==> config.mk <==
export PLATFORM = asap7
export DESIGN_NAME = tt_um_onehot_decoder
export DESIGN_NICKNAME = d
export VERILOG_FILES = /design/src/rtl/tt_um_onehot_decoder.sv
export SDC_FILE = /design/constraint.sdc
export NUM_CORES = 1
export LEC_CHECK = 0
export BUFFER_PORTS_ARGS = -buffer_cell BUFx2_ASAP7_75t_R
export CAP_MARGIN = 40
export CORE_UTILIZATION = 55
export CORNER = BC
export DETAILED_ROUTE_END_ITERATION = 6
export PLACE_DENSITY = 0.84
export SLEW_MARGIN = 20
export SYNTH_ARGS = -nofsm -noshare
export SYNTH_HDL_FRONTEND = slang
export SYNTH_SLANG_ARGS = --single-unit
==> constraint.sdc <==
# times in ps, capacitances in fF
create_clock -name clk -period 389 [get_ports clk]
set_input_delay 58.35 -clock clk [delete_from_list [all_inputs] [get_ports clk]]
set_output_delay 58.35 -clock clk [all_outputs]
set_load 1 [all_outputs]
==> src/rtl/tt_um_onehot_decoder.sv <==
// Registered 3-to-8 decoder. It produces a one-hot or thermometer pattern from a loaded
// index, and it can hold that index or sweep it up/down at a programmable rate.
module tt_um_onehot_decoder (
  input  logic       clk,
  input  logic       rst_n,
  input  logic       ena,
  input  logic [7:0] ui_in,
  output logic [7:0] uo_out,
  input  logic [7:0] uio_in,
  output logic [7:0] uio_out,
  output logic [7:0] uio_oe
);

  typedef enum logic [1:0] {
    IDLE  = 2'd0,
    HOLD  = 2'd1,
    SWEEP = 2'd2
  } state_t;

  logic [7:0] sync1, sync2;
  logic       strobe_d;

  state_t     state, state_n;
  logic [2:0] idx, idx_n;
  logic [3:0] cnt, cnt_n;

  logic [2:0] code_s;
  logic       strobe_s, run_s, dir_s, mode_s, clear_s, load_pulse;
  logic [3:0] period;
  logic       valid;
  logic [7:0] onehot;

  // ena and the upper uio_in bits have no function in this tile.
  logic unused_ok;
  assign unused_ok = &{1'b0, ena, uio_in[7:4]};

  // The period is quasi-static: it only changes outside SWEEP, so it needs no synchroniser.
  assign period     = uio_in[3:0];
  assign code_s     = sync2[2:0];
  assign strobe_s   = sync2[3];
  assign run_s      = sync2[4];
  assign dir_s      = sync2[5];
  assign mode_s     = sync2[6];
  assign clear_s    = sync2[7];
  assign load_pulse = strobe_s & ~strobe_d;

  // NOTE: use non-blocking (<=) in clocked blocks. Every flop then samples the
  // pre-edge value, and the chain behaves as a real shift register.
  always_ff @(posedge clk or negedge rst_n) begin
    if (!rst_n) begin
      sync1    <= '0;
      sync2    <= '0;
      strobe_d <= 1'b0;
    end else begin
      sync1    <= ui_in;
      sync2    <= sync1;
      strobe_d <= strobe_s;
    end
  end

  always_ff @(posedge clk or negedge rst_n) begin
    if (!rst_n) begin
      state <= IDLE;
      idx   <= '0;
      cnt   <= '0;
    end else begin
      state <= state_n;
      idx   <= idx_n;
      cnt   <= cnt_n;
    end
  end

  // NOTE: every signal driven here gets a default value first, so no path leaves
  // a signal unassigned and no latch is inferred.
  always_comb begin
    state_n = state;
    idx_n   = idx;
    cnt_n   = cnt;
    if (clear_s) begin
      state_n = IDLE;
      idx_n   = '0;
      cnt_n   = '0;
    end else if (load_pulse) begin
      idx_n   = code_s;
      cnt_n   = '0;
      state_n = run_s ? SWEEP : HOLD;
    end else begin
      unique case (state)
        HOLD: begin
          if (run_s) begin
            state_n = SWEEP;
            cnt_n   = '0;
          end
        end
        SWEEP: begin
          if (!run_s) begin
            state_n = HOLD;
            cnt_n   = '0;
          end else if (cnt >= period) begin
            // >= rather than == lets a mid-count decrease of P take effect at once.
            idx_n = dir_s ? idx + 3'd1 : idx - 3'd1;
            cnt_n = '0;
          end else begin
            cnt_n = cnt + 4'd1;
          end
        end
        default: ;
      endcase
    end
  end

  // Thermometer = (onehot << 1) - 1 in 8 bits. For idx=7 the shift wraps to 0, which gives 8'hFF.
  assign valid   = (state != IDLE);
  assign onehot  = 8'd1 << idx;
  assign uo_out  = !valid ? 8'h00 : (mode_s ? ({onehot[6:0], 1'b0} - 8'd1) : onehot);
  assign uio_out = {valid, idx, 4'b0000};
  assign uio_oe  = 8'hF0;

endmodule

# Word level (Yosys, flattened, before mapping)
# Index checks and enable logic that the tools add are counted.
# totals
ramBits,0
memories,0
mem_bits_ro,0
regBits,26
latchBits,0
out_inout_bits,24
word_cells,46
in_bits,19
# op_classes
n_shift,1
bitwise_logic,2
mux,20
n_lt_le_gt_ge,1
n_div,0
n_eq_ne,4
multipliers,0
reduce_logical,8
add_sub_neg,4
# op_table
operator,count
$mux 4,5
$mux 3,6
$mux 8,2
$mux 2,5
$reduce_bool 3->1,3
$ne 4x4->1 const B,2
$pmux 4 s2,1
$shl 1x3->8 const A,1
$sub 8x1->8 const B,1
$reduce_and 3->1,2
$add 4x1->4 const B,1
$ge 4x4->1,1
$pmux 2 s2,1
$reduce_bool 4->1,1
$add 3x1->3 const B,1
$sub 3x1->3 const B,1
$eq 2x1->1 const B,1
$eq 2x2->1 const B,1
$reduce_and 2->1,1
$reduce_bool 2->1,1
$and 1x1->1,1
$not 1->1,1

# Depth between registers and ports, before layout
# Gate-level depths: netlist (run 1).
# depth
ltp_word,7
mapped_depth,6
mapped_depth_nobuf,5

# Worst setup path after synthesis (run 1)
# No wires, ideal clock.
# synth_path
path_kind,in2reg
start,input port uio_in[2]
end,register cnt[0]
n_path_buf,0
setup_ps,14.9
slack_ps,219.8
arrival_ps,154.3
t_required_ps,374.1
cell_stages,5
path_cell_list,AO22x1 AO32x2 AND5x1 NOR2x1 NOR2x1
# synth_between
elab_chain_len,6
# synth_lines
element,line_no,text
start: declaration,9,"input logic [7:0] uio_in,"
$ge 4x4->1,99,end else if (cnt >= period) begin
$mux 4,99,
$mux 4,96,if (!run_s) begin
$pmux 4 s2,88,unique case (state)
$mux 4,83,end else if (load_pulse) begin
$mux 4,79,if (clear_s) begin
end signal: assignment,69,cnt <= cnt_n;
end: declaration,25,"logic [3:0] cnt, cnt_n;"
# No other way between the ends.
# A chain may end at the register's enable or synchronous reset.

# Worst setup path in the final report (run 1)
# layout_path
start,register state[0]
end,output port uo_out[5]
# layout_between
elab_chain_len,2
# layout_lines
element,line_no,text
start: declaration,23,"state_t state, state_n;"
start signal: assignment,67,state <= state_n;
$reduce_bool 2->1,113,assign valid = (state != IDLE);
$mux 8,115,"assign uo_out = !valid ? 8'h00 : (mode_s ? ({onehot[6:0], 1'b0} - 8'd1) : onehot);"
end: declaration,8,"output logic [7:0] uo_out,"
# No other way between the ends.

==> impl_metrics.env, run 1 <==
export IMPL_crit_required_ps=331
export IMPL_critPathLaunchType="flip-flop"
export IMPL_overflow=0
export IMPL_final_cell_area_sq_um=23.1
export IMPL_drive_above_1_share=0.262
export IMPL_layout_common_cells="TIEHIx1, BUFx2, DFFASRHQNx1"
export IMPL_netlist_area_sq_um=19.4
export IMPL_fin_nets=203
export IMPL_yosysSeqAreaShare=0.508
export IMPL_min_delay_start="ui_in[0]"
export IMPL_vias=1247
export IMPL_yosysTopAreaCell="DFFASRHQNx1"
export IMPL_cts_buffers=3
export IMPL_slew_headroom=0.730
export IMPL_hold_buffers=0
export IMPL_die_h_um=7.94
export IMPL_cap_violations=0
export IMPL_fin_ws_ps=146
export IMPL_cts_clk_slew_worst_paths_ps=30
export IMPL_syn2layout_area_growth_pct=19.0
export IMPL_wl_per_cell_um=1.33
export IMPL_cts_root_buf="BUFx2"
export IMPL_worstMarginPinSlew_ps=86.3
export IMPL_track_usage=0.0611
export IMPL_portBuffers=25
export IMPL_grt_setup_unrepaired="no"
export IMPL_start_util=0.581
export IMPL_status="finished clean"
export IMPL_htreeDepth=1
export IMPL_die_width_um=7.94
export IMPL_cpLargestDelayFamily="flip-flops"
export IMPL_grt_pass1_vias=1244
export IMPL_wl_m3_um=156
export IMPL_fmax_mhz=4120
export IMPL_core_sq_um=33.4
export IMPL_crit_type="reg -> out"
export IMPL_antennaDiodeCount=0
export IMPL_power_per_cell_area_nw_per_um2=7650
export IMPL_setup_viol=0
export IMPL_maxSlewViolCount=0
export IMPL_dp_hpwl_um=247
export IMPL_final_antenna_net_count=0
export IMPL_cp_cell_sequence="AO21x1, INVx1, OA211x2, BUFx2"
export IMPL_ctsLongestPathBuffers=2
export IMPL_dieArea_sq_um=63.0
export IMPL_period_minus_slack_ps=243
export IMPL_hp_class="in -> reg"
export IMPL_r2r_start="sync2[7]$_DFF_PN0_"
export IMPL_critPathLaunch="state[0]$_DFFE_PN0P_"
export IMPL_slowest_stage="DFFASRHQNx1"
export IMPL_gp_congestion=0.505
export IMPL_fill_cells=186
export IMPL_wl_m2_um=94
export IMPL_ios=43
export IMPL_grt_pass1_wl_um=489
export IMPL_layoutNonFillerInstCount=225
export IMPL_ctsResizeCount=0
export IMPL_drc=0
export IMPL_period_share=0.623
export IMPL_hold_viol=0
export IMPL_synth_top_area_frac=0.508
export IMPL_first_iter_violations=31
export IMPL_fin_skew_ps=3.55
export IMPL_dr_pass1_iters=2
export IMPL_clk_latency_ps=37
export IMPL_synth_cell_types=30
export IMPL_dp_cells=221
export IMPL_crit_path_max_incr_delay_ps=70
export IMPL_yosys_warnings=1
export IMPL_synthCells=136
export IMPL_cp_num_buf_inv=2
export IMPL_avgSynthCellArea_sq_um=0.143
export IMPL_place_ws_ps=192
export IMPL_ir_worst_vdd_mv=4.56
export IMPL_synthTopCellsByArea="DFFASRHQNx1, BUFx2, AO21x1, INVx1, NOR2x1"
export IMPL_wl_m4_um=29
export IMPL_cts_tree="done"
export IMPL_fin_tns_setup_ps=0
export IMPL_cp_end_kind="output pin"
export IMPL_yosys_register_bits=26
export IMPL_rows=21
export IMPL_grt_max_degree=27
export IMPL_crit_arrival_ps=184
export IMPL_vias_per_cell=5.54
export IMPL_path_max_fanout=10
export IMPL_final_common_cell="TIEHIx1"
export IMPL_place_area_sq_um=22.7
export IMPL_cts_setup_buffers=0
export IMPL_p_leak_nw=9.60
export IMPL_wirelength_um=299
export IMPL_cts_sinks=26
[synthesized netlist by cell type, drive strengths merged]
master,instances
AND2,2
AND3,5
AND5,1
AO21,13
AO22,1
AO221,1
AO31,1
AO32,3
AO33,1
AOI21,4
AOI221,1
BUF,18
DFFASRHQN,26
INV,23
NAND2,6
NOR2,7
OA21,3
OA211,3
OA22,1
OAI21,3
OR2,1
OR3,6
TIEHI,1
TIELO,1
XNOR2,3
XOR2,1
[layer usage]
metal,vias up,part of all wire,track usage
M7,-,0,0
M3,70,0.52,0.138
M6,0,0,0
M2,669,0.31,0.107
M5,0,0.060,0.0243
M4,20,0.097,0.0275
M1,488,-,-
[per-stage QoR]
step | power (mW) | utilization | hold slack (ps)
3_5_place_dp | 0.128 | 0.680 | 31.2
4_1_cts | 0.177 | 0.692 | 17.2
5_1_grt | 0.182 | 0.692 | 15.2
6_report | 0.177 | 0.692 | 17.3
3_3_place_gp | 0.127 | 0.680 | 30.9
2_1_floorplan | 0.121 | - | 30.8
[power breakdown]
| group | switching [mW] | leakage [nW] | internal (mW) | total, mW |
|---|---|---|---|---|
| clock | 0.0287 | 0.283 | 0.0222 | 0.0509 |
| sequential | 0.00771 | 2.96 | 0.0800 | 0.0877 |
| combinational | 0.0206 | 6.36 | 0.0176 | 0.0382 |
| total | 0.0570 | 9.60 | 0.120 | 0.177 |
[kinds of logic after synthesis]
kind of cell    after synthesis  share of synthesized area
other cells                   2                    0.00451
buf+inv                      41                      0.121
compound gates               35                      0.205
simple gates                 28                      0.128
flops                        26                      0.508
xor+xnor                      4                     0.0331
[final cells by class]
type	count	area, sq um	area share
timing repair buffer	25	1.82	0.0789
tie	38	1.66	0.0720
inverter	23	1.02	0.0442
multi-input combinational	67	7.12	0.308
sequential	26	9.86	0.427
clock buffer	4	0.394	0.0170
tap	42	1.22	0.0530
[state kept, by name, summed over array words and instances, names as in the netlist]
register,count
state,2
sync2,8
sync1,8
cnt,4
idx,3
strobe_d,1
[worst paths after layout]
kind | to | slack (ps) | depth (start not counted)
max in group asynchronous | cnt[3]$_DFFE_PN0P_ | 339 | 1
min | sync1[0]$_DFF_PN0_ | 17 | 1
max reg2reg | cnt[1]$_DFFE_PN0P_ | 208 | 5
max | uo_out[5] | 146 | 4
min reg2reg | sync2[1]$_DFF_PN0_ | 30 | 1
min in group asynchronous | idx[0]$_DFFE_PN0P_ | 27 | 1
[worst reg2reg max path, stage by stage (launching register included)]
cell	delay [ps]
DFFASRHQNx1	54
INVx1	26
AOI21x1	23
AND5x1	36
NOR2x1	18
NOR2x1	11
No activity file was read; power rests on OpenSTA's default activity.
==> inputs of run 2 (changes only) <==
CORE_UTILIZATION = 47   (was 55)
PLACE_DENSITY = 0.77   (was 0.84)
clock period = 220 ps   (was 389 ps; I/O delays follow)
==> run 2 against run 1 <==
  * Total power increased by 79%
  * Final area increased by 3.7%
  * Wire length increased by 1.3%
  * First-iteration DRC count increased by 42%
  * Via count increased by 3.8%
  * Sequential share of layout area decreased by 1.5 points
  * Clock power increased by 76%
  * Critical path depth unchanged
  * Combinational power increased by 88%
  * Critical path type unchanged
  * Critical endpoint unchanged
==> impl_metrics.env, run 2 (synthesis gave the netlist of run 1 again) <==
export IMPL_status="finished clean"
export IMPL_r2r_start="sync2[7]$_DFF_PN0_"
export IMPL_setup_viol=0
export IMPL_cts_clk_slew_worst_paths_ps=31
export IMPL_crit_type="reg -> out"
export IMPL_die_h_um=8.43
export IMPL_overflow=0
export IMPL_clk_latency_ps=36
export IMPL_fill_cells=214
export IMPL_slew_headroom=0.740
export IMPL_p_leak_nw=10.1
export IMPL_power_per_cell_area_nw_per_um2=13200
export IMPL_reg2reg_setup_slack_ps=40
export IMPL_postLayoutCoreUtil=0.605
export IMPL_min_delay_start="ui_in[6]"
export IMPL_portBuffers=25
export IMPL_multiInputGateArea_sq_um=7.12
export IMPL_layout_common_cells="BUFx2, TIEHIx1, DFFASRHQNx1"
export IMPL_vias=1294
export IMPL_maxSlewViolCount=0
export IMPL_antennaDiodeCount=0
export IMPL_start_util=0.490
export IMPL_endpoint="uo_out[5]"
export IMPL_p_seq_frac=0.488
export IMPL_die_width_um=8.43
export IMPL_p_sw_frac=0.321
export IMPL_drive_above_1_share=0.301
export IMPL_dr_pass1_iters=3
export IMPL_whs_path_depth=2
export IMPL_dieArea_sq_um=71.0
export IMPL_ctsLongestPathBuffers=2
export IMPL_final_common_cell="BUFx2"
export IMPL_r2r_end="cnt[1]$_DFFE_PN0P_"
export IMPL_drc=0
export IMPL_grt_pass1_wl_um=502
export IMPL_wl_per_cell_um=1.27
export IMPL_period_share=0.945
export IMPL_ir_worst_vdd_mv=4.26
export IMPL_htreeDepth=1
export IMPL_dp_hpwl_um=244
export IMPL_fmax_mhz=4810
export IMPL_cp_end_kind="output pin"
export IMPL_core_sq_um=39.6
export IMPL_path_max_fanout=8
export IMPL_final_antenna_net_count=0
export IMPL_worstMarginPinSlew_ps=83.2
export IMPL_hp_class="in -> reg"
export IMPL_reg_largest_list="sync1: 8 flops, sync2: 8 flops, cnt: 4 flops"
export IMPL_cts_buffers=3
export IMPL_first_iter_violations=44
export IMPL_grt_pass1_vias=1274
export IMPL_cts_root_buf="BUFx2"
export IMPL_combPwrFrac=0.228
export IMPL_critPathLaunchType="flip-flop"
export IMPL_crit_required_ps=187
export IMPL_regArea_sq_um=9.86
export IMPL_p_int_mw=0.215
export IMPL_reg2reg_depth=5
export IMPL_ios=43
export IMPL_switching_power_mw=0.101
export IMPL_track_usage=0.0546
export IMPL_rows=23
export IMPL_cts_tree="done"
export IMPL_grt_max_degree=27
export IMPL_p_clk_frac=0.284
export IMPL_gp_congestion=0.498
export IMPL_grt_setup_unrepaired="no"
export IMPL_hold_viol=0
export IMPL_crit_arrival_ps=175
export IMPL_vias_per_cell=5.41
export IMPL_fin_tns_setup_ps=0
export IMPL_period_minus_slack_ps=208
export IMPL_cts_sinks=26
export IMPL_syn2layout_area_growth_pct=23.4
export IMPL_cap_violations=0
export IMPL_fin_skew_ps=3.03
export IMPL_fin_nets=213
export IMPL_critPathLaunch="idx[2]$_DFFE_PN0P_"
export IMPL_wirelength_um=303
run 2: metrics by stage:
step / instance area (sq um) / setup slack (ps) / hold slack [ps] / power [mW] / std cells
2_1_floorplan: 21.0 / 52.0 / 16.1 / 0.215 / 172
5_1_grt: 24.0 / 5.91 / 1.42 / 0.327 / 239
4_1_cts: 23.8 / 4.26 / 3.43 / 0.317 / 237
6_report: 24.0 / 12.0 / 3.79 / 0.316 / 239
3_3_place_gp: 22.8 / 46.7 / 30.9 / 0.224 / 225
3_5_place_dp: 22.8 / 44.4 / 31.1 / 0.226 / 225
run 2: how the worst min path moves through the flow:
stage / slack [ps] / to
finish: 4 / sync1[6]$_DFF_PN0_
CTS: 3 / sync1[1]$_DFF_PN0_
floorplan: 16 / cnt[0]$_DFFE_PN0P_
global route: 1 / sync1[6]$_DFF_PN0_
global placement: 31 / sync2[1]$_DFF_PN0_
detailed placement: 31 / sync2[1]$_DFF_PN0_
run 2: area by class of cell:
type                    instances  share of cell area
repair buffers                 35               0.107
tie cells                      38              0.0694
clock buffers                   4              0.0164
inverters                      23              0.0426
well taps                      46              0.0560
multi-input cells              67               0.297
flip-flops and latches         26               0.411
run 2: per-layer routing:
layer | routed length [um] | track usage | share of wire
M7 | 0 | 0 | 0
M6 | 0 | 0 | 0
M5 | 18 | 0.0221 | 0.059
M4 | 30 | 0.0252 | 0.099
M3 | 159 | 0.122 | 0.52
M2 | 94 | 0.0973 | 0.31
run 2: worst max-delay path: stages, from the launching register on:
cell and delay (ps):
DFFASRHQNx1 65, AO21x1 24, INVx1 9, OA211x2 26
BUFx2 14
run 2: power by group through the flow:
stage / combinational (mW) / clock (mW) / sequential, mW
after floorplan: 0.0628 / 0 / 0.152
after global placement: 0.0654 / 0 / 0.159
after detailed placement: 0.0668 / 0 / 0.159
after CTS: 0.0700 / 0.0916 / 0.155
after global routing: 0.0760 / 0.0957 / 0.155
final: 0.0720 / 0.0898 / 0.154
run 2: repair_timing:
action,in CTS,in global routing
setup buffers,0,1
gates resized for setup,0,0
hold endpoints to repair,8,1
setup endpoints to repair,0,2
hold buffers,8,1
==> inputs of run 3 (changes only) <==
CORE_UTILIZATION = 35   (was 47)
HOLD_SLACK_MARGIN = 2.0   (was default)
PLACE_DENSITY = default   (was 0.77)
==> run 3 against run 2 <==
  * Critical path depth did not move
  * Maximum frequency fell by 0.99%
  * Worst setup slack got worse by 2.1 ps
  * Sequential cell count did not move
  * Largest cell class unchanged
  * Largest power group unchanged
  * Highest routed layer unchanged
==> impl_metrics.env, run 3 (synthesis gave the netlist of run 1 again) <==
export IMPL_drc=0
export IMPL_regArea_sq_um=9.86
export IMPL_fin_ws_ps=9.95
export IMPL_cts_clk_slew_worst_paths_ps=32
export IMPL_track_usage=0.0419
export IMPL_status="finished clean"
export IMPL_multiInputGateArea_sq_um=7.12
export IMPL_start_util=0.360
export IMPL_period_share=0.955
export IMPL_period_minus_slack_ps=210
export IMPL_dieArea_sq_um=89.2
export IMPL_rows=27
export IMPL_die_h_um=9.45
export IMPL_cp_cell_sequence="AO21x1, INVx1, OA211x2, BUFx2"
export IMPL_cts_tree="done"
export IMPL_hold_viol=0
export IMPL_dr_pass1_iters=2
export IMPL_overflow=0
export IMPL_crit_required_ps=187
export IMPL_portBuffers=25
export IMPL_crit_type="reg -> out"
export IMPL_first_iter_violations=15
export IMPL_cap_violations=0
export IMPL_cts_buffers=3
export IMPL_vias=1287
export IMPL_power_per_cell_area_nw_per_um2=12300
export IMPL_ir_worst_vdd_mv=2.90
export IMPL_hp_class="in -> async"
export IMPL_fin_skew_ps=3.34
export IMPL_place_ws_ps=45.1
export IMPL_grt_max_degree=27
export IMPL_critPathLaunchType="flip-flop"
export IMPL_fmax_mhz=4760
export IMPL_ios=43
export IMPL_ctsLongestPathBuffers=2
export IMPL_setup_viol=0
export IMPL_crit_path_max_incr_delay_ps=66
export IMPL_vias_per_cell=5.05
export IMPL_core_sq_um=53.9
export IMPL_fin_nets=221
export IMPL_wirelength_um=297
export IMPL_p_leak_nw=10.4
export IMPL_total_power_mw=0.304
export IMPL_slew_headroom=0.749
export IMPL_antennaDiodeCount=0
export IMPL_slowest_stage="DFFASRHQNx1"
export IMPL_grt_setup_unrepaired="no"
export IMPL_dp_hpwl_um=241
export IMPL_htreeDepth=1
export IMPL_fin_tns_setup_ps=0
export IMPL_cp_end_kind="output pin"
export IMPL_final_antenna_net_count=0
export IMPL_worstMarginPinSlew_ps=80.2
export IMPL_crit_arrival_ps=177
export IMPL_cts_sinks=26
export IMPL_syn2layout_area_growth_pct=27.1
export IMPL_drive_above_1_share=0.328
export IMPL_wl_per_cell_um=1.16
export IMPL_gp_congestion=0.508
export IMPL_fill_cells=296
export IMPL_layout_common_cells="BUFx2, TIEHIx1, DFFASRHQNx1"
export IMPL_die_width_um=9.45
export IMPL_reg_largest_list="sync1: 8 flops, sync2: 8 flops, cnt: 4 flops"
export IMPL_grt_pass1_wl_um=494
export IMPL_final_common_cell="BUFx2"
export IMPL_path_max_fanout=8
export IMPL_clk_latency_ps=37
export IMPL_cts_root_buf="BUFx2"
export IMPL_ctsResizeCount=0
export IMPL_maxSlewViolCount=0
export IMPL_grt_pass1_vias=1249
run 3: metal layers:
metal / global-route usage / wire length (um) / up-vias / part of all wire
M2: 0.0733 / 98 / 675 / 0.33
M1: - / - / 524 / -
M3: 0.0938 / 154 / 70 / 0.52
M5: 0.0184 / 12 / 0 / 0.040
M6: 0 / 0 / 0 / 0
M4: 0.0176 / 31 / 18 / 0.10
M7: 0 / 0 / - / 0
run 3: final cells by class:
type / instances / area share
Clock inverter: 1 / 0.00296
Clock buffer: 3 / 0.00887
Sequential cell: 26 / 0.400
Multi-Input combinational cell: 67 / 0.288
Tap cell: 54 / 0.0638
Inverter: 23 / 0.0414
Timing Repair Buffer: 43 / 0.128
Tie cell: 38 / 0.0674
run 3: report_power, final:
part	internal (mW)	leakage, nW	switching [mW]	total [mW]
clock network	0.0214	0.179	0.0533	0.0748
registers	0.141	2.96	0.0130	0.154
logic	0.0365	7.22	0.0383	0.0748
total	0.199	10.4	0.105	0.304
run 3: worst paths after layout:
check	from	endpoint	slack, ps	cells after the start
max	idx[2]$_DFFE_PN0P_	uo_out[6]	10	4
min	rst_n	sync2[6]$_DFF_PN0_	14	2
max reg2reg	sync2[7]$_DFF_PN0_	cnt[1]$_DFFE_PN0P_	40	5
min reg2reg	sync1[3]$_DFF_PN0_	sync2[3]$_DFF_PN0_	31	1
max in group asynchronous	rst_n	cnt[1]$_DFFE_PN0P_	186	2
min in group clk	ui_in[0]	sync1[0]$_DFF_PN0_	15	3
run 3: stage by stage:
stage	cell area, sq um	instances	hold slack [ps]	utilization
6_report	24.7	255	13.6	0.457
5_1_grt	24.7	255	12.1	0.457
4_1_cts	24.3	250	2.11	0.450
3_5_place_dp	23.1	233	31.1	0.427
3_3_place_gp	23.1	233	30.9	0.427
2_1_floorplan	21.0	172	16.1	-
run 3: worst max-delay path, delay by kind of cell (launching register included):
kind | cells | cell delay [ps]
buf+inv | 2 | 23
compound gates | 2 | 50
flops | 1 | 66
run 3: what timing repair did:
item | CTS | global route
endpoints found under the hold margin | 8 | 6
setup buffers | 0 | 1
endpoints found under the setup margin | 0 | 2
hold buffers | 13 | 4
